===== src/rtl/flag_context_stack.sv =====
// flag_context_stack
//   Save/restore stack for the SAYEH carry and zero flags. The controller
//   pushes the current {C,Z} from the status register when a context is
//   entered and pops it on return; a pop drives the restored flags onto
//   Cin/Zin together with a one-cycle SRload strobe for the status register.
//
//   Optional feature macro: FLAG_STACK_ERR_EN
//     defined   - sticky ovf/unf error flags, cleared by clrErr
//     undefined - ovf/unf tied low, clrErr ignored
//
// Parameters:
//   DEPTH   number of {C,Z} entries (2..64)
//   CW      occupancy count width, derived from DEPTH
//
// Ports:
//   clk     system clock, rising edge
//   resetN  asynchronous active-low reset
//   Cflag   current carry flag from the status register
//   Zflag   current zero flag from the status register
//   push    save {Cflag,Zflag} (single-cycle request)
//   pop     restore the top entry (single-cycle request)
//   clrErr  clear sticky error flags
//   Cin     restored carry value (registered)
//   Zin     restored zero value (registered)
//   SRload  one-cycle status register load strobe per accepted pop
//   full    count == DEPTH
//   empty   count == 0
//   count   number of stored entries
//   ovf     sticky: push attempted while full
//   unf     sticky: pop attempted while empty
module flag_context_stack #(
    parameter  int DEPTH = 8,
    localparam int CW    = $clog2(DEPTH + 1)
) (
    input  logic          clk,
    input  logic          resetN,
    input  logic          Cflag,
    input  logic          Zflag,
    input  logic          push,
    input  logic          pop,
    input  logic          clrErr,
    output logic          Cin,
    output logic          Zin,
    output logic          SRload,
    output logic          full,
    output logic          empty,
    output logic [CW-1:0] count,
    output logic          ovf,
    output logic          unf
);

    localparam int AW = (DEPTH > 1) ? $clog2(DEPTH) : 1;

    logic [1:0]    mem [DEPTH];
    logic [CW-1:0] count_q;
    logic          is_empty;
    logic          is_full;
    logic          pop_acc;
    logic          push_acc;
    logic          swap;
    logic          pop_only;
    logic [AW-1:0] top_idx;
    logic [AW-1:0] wr_idx;
    logic          wr_en;

    assign is_empty = (count_q == '0);
    assign is_full  = (count_q == CW'(DEPTH));

    // Push together with pop on a non-empty stack is a swap; on an empty
    // stack the pop is not accepted and the request degrades to a push.
    assign pop_acc  = pop & ~is_empty;
    assign swap     = pop_acc & push;
    assign pop_only = pop_acc & ~push;
    assign push_acc = push & ~pop_acc & ~is_full;

    assign top_idx = AW'(count_q - CW'(1));

    always_comb begin
        wr_en  = push_acc | swap;
        wr_idx = swap ? top_idx : AW'(count_q);
    end

    // Entry storage carries no reset; occupancy alone defines validity.
    always_ff @(posedge clk) begin
        if (resetN && wr_en) begin
            mem[wr_idx] <= {Cflag, Zflag};
        end
    end

    always_ff @(posedge clk or negedge resetN) begin
        if (!resetN) begin
            count_q <= '0;
            Cin     <= 1'b0;
            Zin     <= 1'b0;
            SRload  <= 1'b0;
        end else begin
            SRload <= pop_acc;
            if (pop_acc) begin
                {Cin, Zin} <= mem[top_idx];
            end
            if (push_acc) begin
                count_q <= count_q + CW'(1);
            end else if (pop_only) begin
                count_q <= count_q - CW'(1);
            end
        end
    end

    assign full  = is_full;
    assign empty = is_empty;
    assign count = count_q;

`ifdef FLAG_STACK_ERR_EN
    logic ovf_evt;
    logic unf_evt;
    logic ovf_q;
    logic unf_q;

    assign ovf_evt = push & ~pop & is_full;
    assign unf_evt = pop & ~push & is_empty;

    // A new error event takes priority over a simultaneous clear.
    always_ff @(posedge clk or negedge resetN) begin
        if (!resetN) begin
            ovf_q <= 1'b0;
            unf_q <= 1'b0;
        end else begin
            if (ovf_evt) begin
                ovf_q <= 1'b1;
            end else if (clrErr) begin
                ovf_q <= 1'b0;
            end
            if (unf_evt) begin
                unf_q <= 1'b1;
            end else if (clrErr) begin
                unf_q <= 1'b0;
            end
        end
    end

    assign ovf = ovf_q;
    assign unf = unf_q;
`else
    logic unused_clr;

    assign unused_clr = clrErr;
    assign ovf        = 1'b0;
    assign unf        = 1'b0;
`endif

endmodule

===== config.mk =====
export PLATFORM = ihp-sg13g2
export DESIGN_NAME = flag_context_stack
export DESIGN_NICKNAME = d
export VERILOG_FILES = /design/src/rtl/flag_context_stack.sv
export SDC_FILE = /design/constraint.sdc
export NUM_CORES = 1
export LEC_CHECK = 0
export ABC_AREA = 1
export BUFFER_PORTS_ARGS = -buffer_cell sg13g2_buf_4
export CAP_MARGIN = 20
export CORE_UTILIZATION = 34
export CTS_BUF_LIST = sg13g2_buf_2 sg13g2_buf_4 sg13g2_buf_8
export DETAILED_ROUTE_END_ITERATION = 10
export SLEW_MARGIN = 30
export SYNTH_ARGS = -nofsm -noshare
export SYNTH_HDL_FRONTEND = slang
export SYNTH_SLANG_ARGS = --single-unit

===== constraint.sdc =====
create_clock -name clk -period 3.5 [get_ports clk]
set_input_delay 0.7 -clock clk [delete_from_list [all_inputs] [get_ports clk]]
set_output_delay 0.7 -clock clk [all_outputs]
set_load 0.05 [all_outputs]

==> flow_summary.ini, run 1 <==
[power]
power.switching_mw = 0.406
p_clk_frac = 0.100
p_leak_nw = 274
vdd_drop_max_uv = 2750
p_comb_frac = 0.397
power_density_nw_per_um2 = 405
seqPwrFrac = 0.502
netSwitchingFraction = 0.358
intPower_mw = 0.727

[placed_design]
port_buffers = 14
placed_area_um2 = 2720
gp_congestion = 0.470
dp_hpwl_mm = 3.20

[sta]
fin_crit_ns = 1.84
fin_crit_sh = 0.527
fmax_mhz = 543
finalHoldViolCount = 0
relSlewSlack = 0.884
tightest_slew_ns = 0.292
finalSetupViolations = 0
fin_setup_tns_ns = 0
drv_fanout = 0
drv_slew = 0
skew_ns = 0.00680
grt_setup_unrepaired = no

[synthesis]
ys_warn_count = 1
netlist_area_um2 = 2460
syn_inst = 178
synth-seq-cells = 23
ys.flop_type = dfrbpq_1
synth_cell_types = 18
synth-seq-area-share = 0.458
avgSynthCellArea_um2 = 13.8

[worst_setup_path]
crit_required_ns = 2.80
critical_path_class = reg2out
path_max_fanout = 8
worst_setup_path_end_kind = primary output
start_kind = flop
arrival_ns = 1.14
r2r-start = count[1]$_DFFE_PN0P_
reg2reg_slack_ns = 1.82
ff2ff_path_depth = 10
timing.rr.end = mem[7][1]$_DFFE_PP_

[drt]
wl_per_cell_um = 19.6
firstDrtPassIters = 4
drc = 0
ant_nets = 0
viasPerCell = 5.63
totalWireLength_mm = 4.15
vias = 1193
drtIter0Drc = 79

[flow_run]
cap_violations = 0

[cts]
ctsResizeCount = 0
cts_hold_buf = 0
cts_setup_buffers = 0
h-tree-depth = 2
cts_tree = done
cts_made_buffers = 5
cts_num_sinks = 23
clkLatencyLatePin_ns = 0.20
cts_max_path_buffers = 2
clkTransAtPathRegs_ns = 0.05
cts_root_buf = buf_4

[run_status]
outcome = finished clean

[grt]
grt_pass1_vias = 1213
grt.total_usage = 0.0430
antenna_found_initial = 0
grt_max_degree = 9
grt-ovfl-total = 0
grt_pass1_wl_mm = 6.94

[min_path]
worstHoldPathType = reg2reg
hold_end = mem[3][1]$_DFFE_PP_
whs_path_depth = 2
hp-start = mem[3][1]$_DFFE_PP_

[floorplan]
pin_count = 18
taps = 0
fp-row-count = 22
start_util = 0.350
die_x_um = 120
dieArea_um2 = 14400
die_h_um = 120
core_um2 = 7030

[layout]
final_area_um2 = 2800
area_growth_syn_to_layout_pct = 13.6
layout_commonest_cell = nand2_1
layout-drive-gt1-share = 0.170
final_cell_mix = nand2_1, nand3_1, dfrbpq_1
final_nets = 220
diodes = 0
==> Yosys cell counts (2+ instances only) <==
cell	n	area, um2
nand2_1	61	443
nand3_1	24	218
dfrbpq_1	23	1130
inv_1	13	70.8
nand2_2	8	87.1
nor2_2	8	87.1
o21ai_1	8	72.6
a22oi_1	7	75.9
nand4_1	5	54.4
nor2_1	5	36.3
buf_8	3	70.8
nand2b_1	3	27.2
nor2b_1	3	27.2
buf_1	2	14.5
xnor2_1	2	29.0
==> power groups by stage <==
| stage | registers (mW) | logic, mW | clock network, mW |
|---|---|---|---|
| final | 0.569 | 0.450 | 0.114 |
| after global routing | 0.580 | 0.501 | 0.128 |
| after CTS | 0.571 | 0.451 | 0.117 |
| after detailed placement | 0.575 | 0.448 | 0 |
| after global placement | 0.575 | 0.446 | 0 |
| after floorplan | 0.615 | 0.294 | 0 |
==> critical path: stages, from the launching register on <==
cell	delay, ns
dfrbpq_1	0.26
nor2_2	0.17
nand3_1	0.29
inv_1	0.08
buf_4	0.14
==> stage by stage <==
step	power, mW	utilization	instances	setup slack (ns)	hold slack (ns)
2_1_floorplan	0.909	-	194	1.78	0.263
3_5_place_dp	1.02	0.387	206	1.65	0.278
4_1_cts	1.14	0.398	212	1.65	0.291
5_1_grt	1.21	0.398	212	1.55	0.317
3_3_place_gp	1.02	0.387	206	1.66	0.278
6_report	1.13	0.398	212	1.66	0.287
==> registers in the layout, indices dropped and copies added (netlist names) <==
register and count:
SRload 1, Zin 1, Cin 1, mem 16, count 4
==> worst max-delay path by stage <==
stage	start	end	slack, ns	cells past startpoint
6_report	count[1]$_DFFE_PN0P_	empty	1.66	4
5_1_grt	count[1]$_DFFE_PN0P_	empty	1.55	4
4_1_cts	count[1]$_DFFE_PN0P_	empty	1.65	4
3_5_place_dp	push	mem[7][1]$_DFFE_PP_	1.65	9
3_3_place_gp	push	mem[7][1]$_DFFE_PP_	1.66	9
2_1_floorplan	count[0]$_DFFE_PN0P_	full	1.78	4
==> metal layers <==
layer	routed length [um]	part of all wire	GRT usage	up-vias
Metal3	2050	0.49	0.0750	23
Metal5	0	0	0	-
Metal2	2000	0.48	0.0995	521
Metal4	98	0.024	0	0
Metal1	-	-	-	649
==> logic make-up (layout without fill, tap and decap cells) <==
group,Yosys count,after routing,share of synthesized area
buf+inv,19,37,0.0663
flops,23,23,0.458
compound gates,15,15,0.0603
other cells,2,18,0.00590
simple gates,117,117,0.398
xor+xnor,2,2,0.0118
==> final cells by class <==
| type | instances | area (um2) |
|---|---|---|
| clock buffer | 5 | 72.6 |
| clock inverter | 1 | 5.44 |
| fill | 458 | 4230 |
| inverter | 14 | 78.0 |
| multi-input combinational | 134 | 1160 |
| sequential | 23 | 1130 |
| tie | 18 | 131 |
| timing repair buffer | 17 | 225 |
(Power assumes the default switching activity.)
==> inputs of run 2 (changes only) <==
--- a/config.mk
+++ b/config.mk
@@ -5,7 +5,7 @@
 export SDC_FILE = /design/constraint.sdc
 export NUM_CORES = 1
 export LEC_CHECK = 0
-export ABC_AREA = 1
+export ABC_AREA = 0
 export BUFFER_PORTS_ARGS = -buffer_cell sg13g2_buf_4
 export CAP_MARGIN = 20
 export CORE_UTILIZATION = 34
==> constraint.sdc (replaced) <==
create_clock -name clk -period 1.7 [get_ports clk]
set_input_delay 0.34 -clock clk [delete_from_list [all_inputs] [get_ports clk]]
set_output_delay 0.34 -clock clk [all_outputs]
set_load 0.05 [all_outputs]
==> flow_summary.ini, run 2 <==
[worst_setup_path]
arrival_ns = 1.05
crit_chain = buf_1 > buf_1 > or2_1 > nor2_1 > buf_4
slowest_stage = dfrbpq_1
path_max_fanout = 8
start_kind = flop
worst_setup_path_end_kind = primary output
r2r-start = count[1]$_DFFE_PN0P_
cp_slowest_stage_delay_ns = 0.22
cp_top_family = buffers and inverters
reg2reg_slack_ns = 0.41
critical_path_class = reg2out
crit_required_ns = 1.36
timing.rr.end = mem[0][1]$_DFFE_PP_
cp_num_buf_inv = 3
ff2ff_path_depth = 5
cp_common_cell = buf_1

[floorplan]
die_x_um = 123
dieArea_um2 = 15200
fp-row-count = 22
start_util = 0.362
core_um2 = 7300
die_h_um = 123
taps = 0
pin_count = 18

[synthesis]
synth_compound_area_frac = 0.116
synth-seq-area-share = 0.427
synthXorXnorAreaFrac = 0.00549
ys.flop_type = dfrbpq_1
syn_inst = 170
synth_cell_types = 28
synth_top_area_cell = dfrbpq_1
synthMuxAreaShare = 0.0962
synth_area_leaders = dfrbpq_1, mux2_1, o21ai_1
yosys-top-cells-count = dfrbpq_1, o21ai_1, mux2_1, nand3_1, nor2_1
synth-seq-cells = 23
synth_comb_area_leader = simple AND/OR/NAND/NOR gates
ys_warn_count = 1
yosysMostFrequentCell = dfrbpq_1
avgSynthCellArea_um2 = 15.5
netlist_area_um2 = 2640
synth-simple-area-share = 0.281
synth_top_area_frac = 0.427

[sta]
relSlewSlack = 0.897
fin_crit_ns = 1.39
finalSetupViolations = 0
drv_fanout = 0
finalHoldViolCount = 0
drv_slew = 0
whs_ns = 0.310
skew_ns = 0.00539
fin_crit_sh = 0.819
tightest_slew_ns = 0.259
fmax_mhz = 719
fin_setup_tns_ns = 0
grt_setup_unrepaired = no

[min_path]
hp-start = Zin$_DFFE_PN0P_
worstHoldPathType = reg2reg
whs_path_depth = 2
hold_end = Zin$_DFFE_PN0P_

[grt]
grt_pass1_wl_mm = 7.87
grt.total_usage = 0.0457
grt_max_degree = 9
grt_pass1_vias = 1295
grt-ovfl-total = 0
antenna_found_initial = 0

[drt]
routed-wl-metal3_mm = 2.37
drc = 0
vias = 1247
wirelength_metal2_mm = 2.29
wl_metal4_um = 146
ant_nets = 0
firstDrtPassIters = 4
viasPerCell = 6.00
totalWireLength_mm = 4.80
drtIter0Drc = 73
wl_per_cell_um = 23.1

[power]
netSwitchingFraction = 0.331
power_mw = 2.40
p_leak_nw = 280
p_comb_frac = 0.411
power_density_nw_per_um2 = 795
vdd_drop_max_uv = 3620
seqPwrFrac = 0.495
power.switching_mw = 0.792
p_clk_frac = 0.094
intPower_mw = 1.60

[cts]
cts_num_sinks = 23
clkTransAtPathRegs_ns = 0.04
cts_root_buf = buf_4
cts_max_path_buffers = 2
h-tree-depth = 2
cts_made_buffers = 5
ctsResizeCount = 0
cts_tree = done
cts_hold_buf = 0
clkLatencyLatePin_ns = 0.19
cts_setup_buffers = 0

[run_status]
outcome = finished clean

[layout]
area_growth_syn_to_layout_pct = 14.1
layout-drive-gt1-share = 0.111
diodes = 0
largest_reg_flops = 16
layout_commonest_cell = dfrbpq_1
fill_cells = 471
largest_register = mem
final_nets = 216
final_cell_mix = dfrbpq_1, buf_4, tiehi

[placed_design]
gp_congestion = 0.470
dp_hpwl_mm = 3.82
port_buffers = 14

[flow_run]
cap_violations = 0
run 2: cell types whose count changed after synthesis, moves of 8 or more:
cell	before	now
nor2_2	8	0
nor2_1	5	14
nand3_1	24	14
mux2_1	0	14
nand2_2	8	0
nor3_1	0	8
nand2_1	61	6
run 2: final cells by class:
type / count / area, um2 / share of cell area
Inverter: 7 / 38.1 / 0.0126
Clock buffer: 5 / 72.6 / 0.0241
Sequential cell: 23 / 1130 / 0.374
Multi-Input combinational cell: 124 / 1320 / 0.437
Tie cell: 18 / 131 / 0.0433
Clock inverter: 1 / 5.44 / 0.00181
Timing Repair Buffer: 30 / 323 / 0.107
run 2: worst max-delay path by stage:
stage,slack (ns),end,start,depth (start not counted)
floorplan,0.35,Cin$_DFFE_PN0P_,count[1]$_DFFE_PN0P_,6
finish,0.31,full,count[0]$_DFFE_PN0P_,5
CTS,0.31,full,count[0]$_DFFE_PN0P_,5
global route,0.22,full,count[0]$_DFFE_PN0P_,5
global placement,0.32,mem[4][0]$_DFFE_PP_,pop,6
detailed placement,0.32,mem[4][0]$_DFFE_PP_,pop,6
run 2: through the flow:
step                 util  worst slack [ns]  cells  cell area [um2]
floorplan               -             0.345    186             2760
global placement    0.402             0.317    202             2940
detailed placement  0.402             0.324    202             2940
CTS                 0.413             0.308    208             3010
global route        0.413             0.217    208             3010
finish              0.413             0.308    208             3010
run 2: power by group through the flow:
stage	combinational (mW)	sequential, mW	clock [mW]
2_1_floorplan	0.664	1.26	0
3_5_place_dp	0.983	1.20	0
6_report	0.984	1.19	0.225
5_1_grt	1.09	1.21	0.257
3_3_place_gp	0.975	1.19	0
4_1_cts	0.990	1.19	0.235
run 2: worst reg2reg max path: stages (launching register included):
cell and delay [ns]:
dfrbpq_1 0.25, buf_2 0.14, or2_1 0.17, a221oi_1 0.19, nand4_1 0.24, mux2_1 0.19
run 2: cells by family (layout without fill, tap and decap cells):
kind of cell,after synthesis,in the layout
other,2,18
DFF,23,23
xor gates and xnor gates,1,1
AOI/OAI and AO/OA,30,30
muxes,14,14
and+or+nand+nor,79,79
buffers and inverters,21,43
run 2: routing by layer:
| layer | vias up | GRT usage | share of wire |
|---|---|---|---|
| Metal4 | 0 | 0 | 0.030 |
| Metal2 | 550 | 0.104 | 0.48 |
| Metal5 | - | 0 | 0 |
| Metal3 | 21 | 0.0813 | 0.49 |
| Metal1 | 676 | - | - |
==> inputs of run 3 (changes only) <==
==> constraint.sdc (replaced) <==
create_clock -name clk -period 1.4 [get_ports clk]
set_input_delay 0.28 -clock clk [delete_from_list [all_inputs] [get_ports clk]]
set_output_delay 0.28 -clock clk [all_outputs]
set_load 0.05 [all_outputs]
==> flow_summary.ini, run 3 (same netlist as run 2, synthesis figures left out) <==
[layout]
seq_area_um2 = 1130
final_area_um2 = 3040
layout-drive-gt1-share = 0.108
final_nets = 220
multi_input_area_um2 = 1320
largest_reg_flops = 16
final_cell_mix = dfrbpq_1, buf_4, buf_1
area_growth_syn_to_layout_pct = 15.2
diodes = 0
fill_cells = 472
layout_commonest_cell = dfrbpq_1
largest_register = mem

[power]
power_density_nw_per_um2 = 961
intPower_mw = 1.96
netSwitchingFraction = 0.331
seqPwrFrac = 0.497
power.switching_mw = 0.969
p_leak_nw = 277
p_comb_frac = 0.406
vdd_drop_max_uv = 9010
p_clk_frac = 0.097
power_mw = 2.92

[worst_setup_path]
critPathLaunch = count[1]$_DFFE_PN0P_
crit_chain = buf_2 > buf_1 > or2_1 > nor2_1 > buf_4
reg2reg_slack_ns = 0.20
cp_slowest_stage_delay_ns = 0.23
slowest_stage = dfrbpq_2
worst_setup_path_end_kind = primary output
ff2ff_path_depth = 6
arrival_ns = 1.02
path_max_fanout = 8
timing.rr.end = Zin$_DFFE_PN0P_
start_kind = flop
r2r-start = count[2]$_DFFE_PN0P_
critical_path_class = reg2out
critical_path.endpoint = full
crit_required_ns = 1.12

[floorplan]
dieArea_um2 = 15200
taps = 0
fp-row-count = 22
core_um2 = 7300
die_h_um = 123
die_x_um = 123
pin_count = 18
start_util = 0.362

[cts]
clkLatencyLatePin_ns = 0.19
cts_max_path_buffers = 2
cts_hold_buf = 0
cts_tree = done
cts_made_buffers = 5
cts_root_buf = buf_4
h-tree-depth = 2
clkTransAtPathRegs_ns = 0.05
cts_num_sinks = 23

[sta]
skew_ns = 0.00860
fmax_mhz = 772
drv_slew = 0
finalHoldViolCount = 0
fin_setup_tns_ns = 0
whs_ns = 0.313
worst_slack_ns = 0.105
fin_crit_sh = 0.925
relSlewSlack = 0.907
fin_crit_ns = 1.30
drv_fanout = 0
grt_setup_unrepaired = no
finalSetupViolations = 0
tightest_slew_ns = 0.232

[drt]
ant_nets = 0
drc = 0
wl_metal4_um = 52
routed-wl-metal3_mm = 2.43
drtIter0Drc = 61
wl_per_cell_um = 22.9
viasPerCell = 5.91
vias = 1252
firstDrtPassIters = 4
wirelength_metal2_mm = 2.38
totalWireLength_mm = 4.87

[grt]
antenna_found_initial = 0
grt-ovfl-total = 0
grt_pass1_vias = 1272
grt_max_degree = 9
grt_pass1_wl_mm = 7.76
grt.total_usage = 0.0448

[placed_design]
dp_hpwl_mm = 3.86
port_buffers = 14
placed_area_um2 = 2960
dp_slack_ns = 0.158
gp_congestion = 0.469

[min_path]
worstHoldPathType = reg2reg
whs_path_depth = 2

[run_status]
outcome = finished clean

[flow_run]
cap_violations = 0
[run 3: area by class of cell]
class,instances,area share
Tie cell,18,0.0429
Clock buffer,5,0.0239
Clock inverter,1,0.00179
Inverter,7,0.0125
Multi-Input combinational cell,124,0.433
Sequential cell,23,0.371
Timing Repair Buffer,34,0.115
[run 3: metrics by stage]
| stage | instances | util |
|---|---|---|
| after CTS | 212 | 0.416 |
| after global placement | 206 | 0.405 |
| final | 212 | 0.417 |
| after floorplan | 186 | - |
| after global routing | 212 | 0.417 |
| after detailed placement | 206 | 0.405 |
[run 3: per-layer routing]
layer   vias up  part of all wire  GRT usage
Metal1      685                 -          -
Metal2      553              0.49      0.102
Metal3       14              0.50     0.0792
Metal4        0             0.011          0
Metal5        -                 0          0
[run 3: worst max-delay path: cells and delay by family (launching register included)]
| family | cells | cell delay [ns] |
|---|---|---|
| and+or+nand+nor | 2 | 0.21 |
| buffers and inverters | 3 | 0.38 |
| DFF | 1 | 0.23 |
[run 3: how the worst min path moves through the flow]
stage	slack [ns]	endpoint	start
floorplan	0.29	mem[3][1]$_DFFE_PP_	mem[3][1]$_DFFE_PP_
global placement	0.29	Zin$_DFFE_PN0P_	Zin$_DFFE_PN0P_
detailed placement	0.30	Zin$_DFFE_PN0P_	Zin$_DFFE_PN0P_
CTS	0.31	Zin$_DFFE_PN0P_	Zin$_DFFE_PN0P_
global route	0.32	mem[7][1]$_DFFE_PP_	Cflag
finish	0.31	Zin$_DFFE_PN0P_	Zin$_DFFE_PN0P_
[run 3: what timing repair did]
action                     in CTS  in global routing
setup buffers                   0                  0
resized for setup               0                  2
setup endpoints to repair       0                  2
[run 3: power by group through the flow]
stage               logic (mW)  registers (mW)  clock network, mW
detailed placement        1.18            1.47                  0
floorplan                0.807            1.53                  0
global placement          1.17            1.46                  0
CTS                       1.19            1.45              0.295
global route              1.31            1.49              0.319
finish                    1.19            1.45              0.284
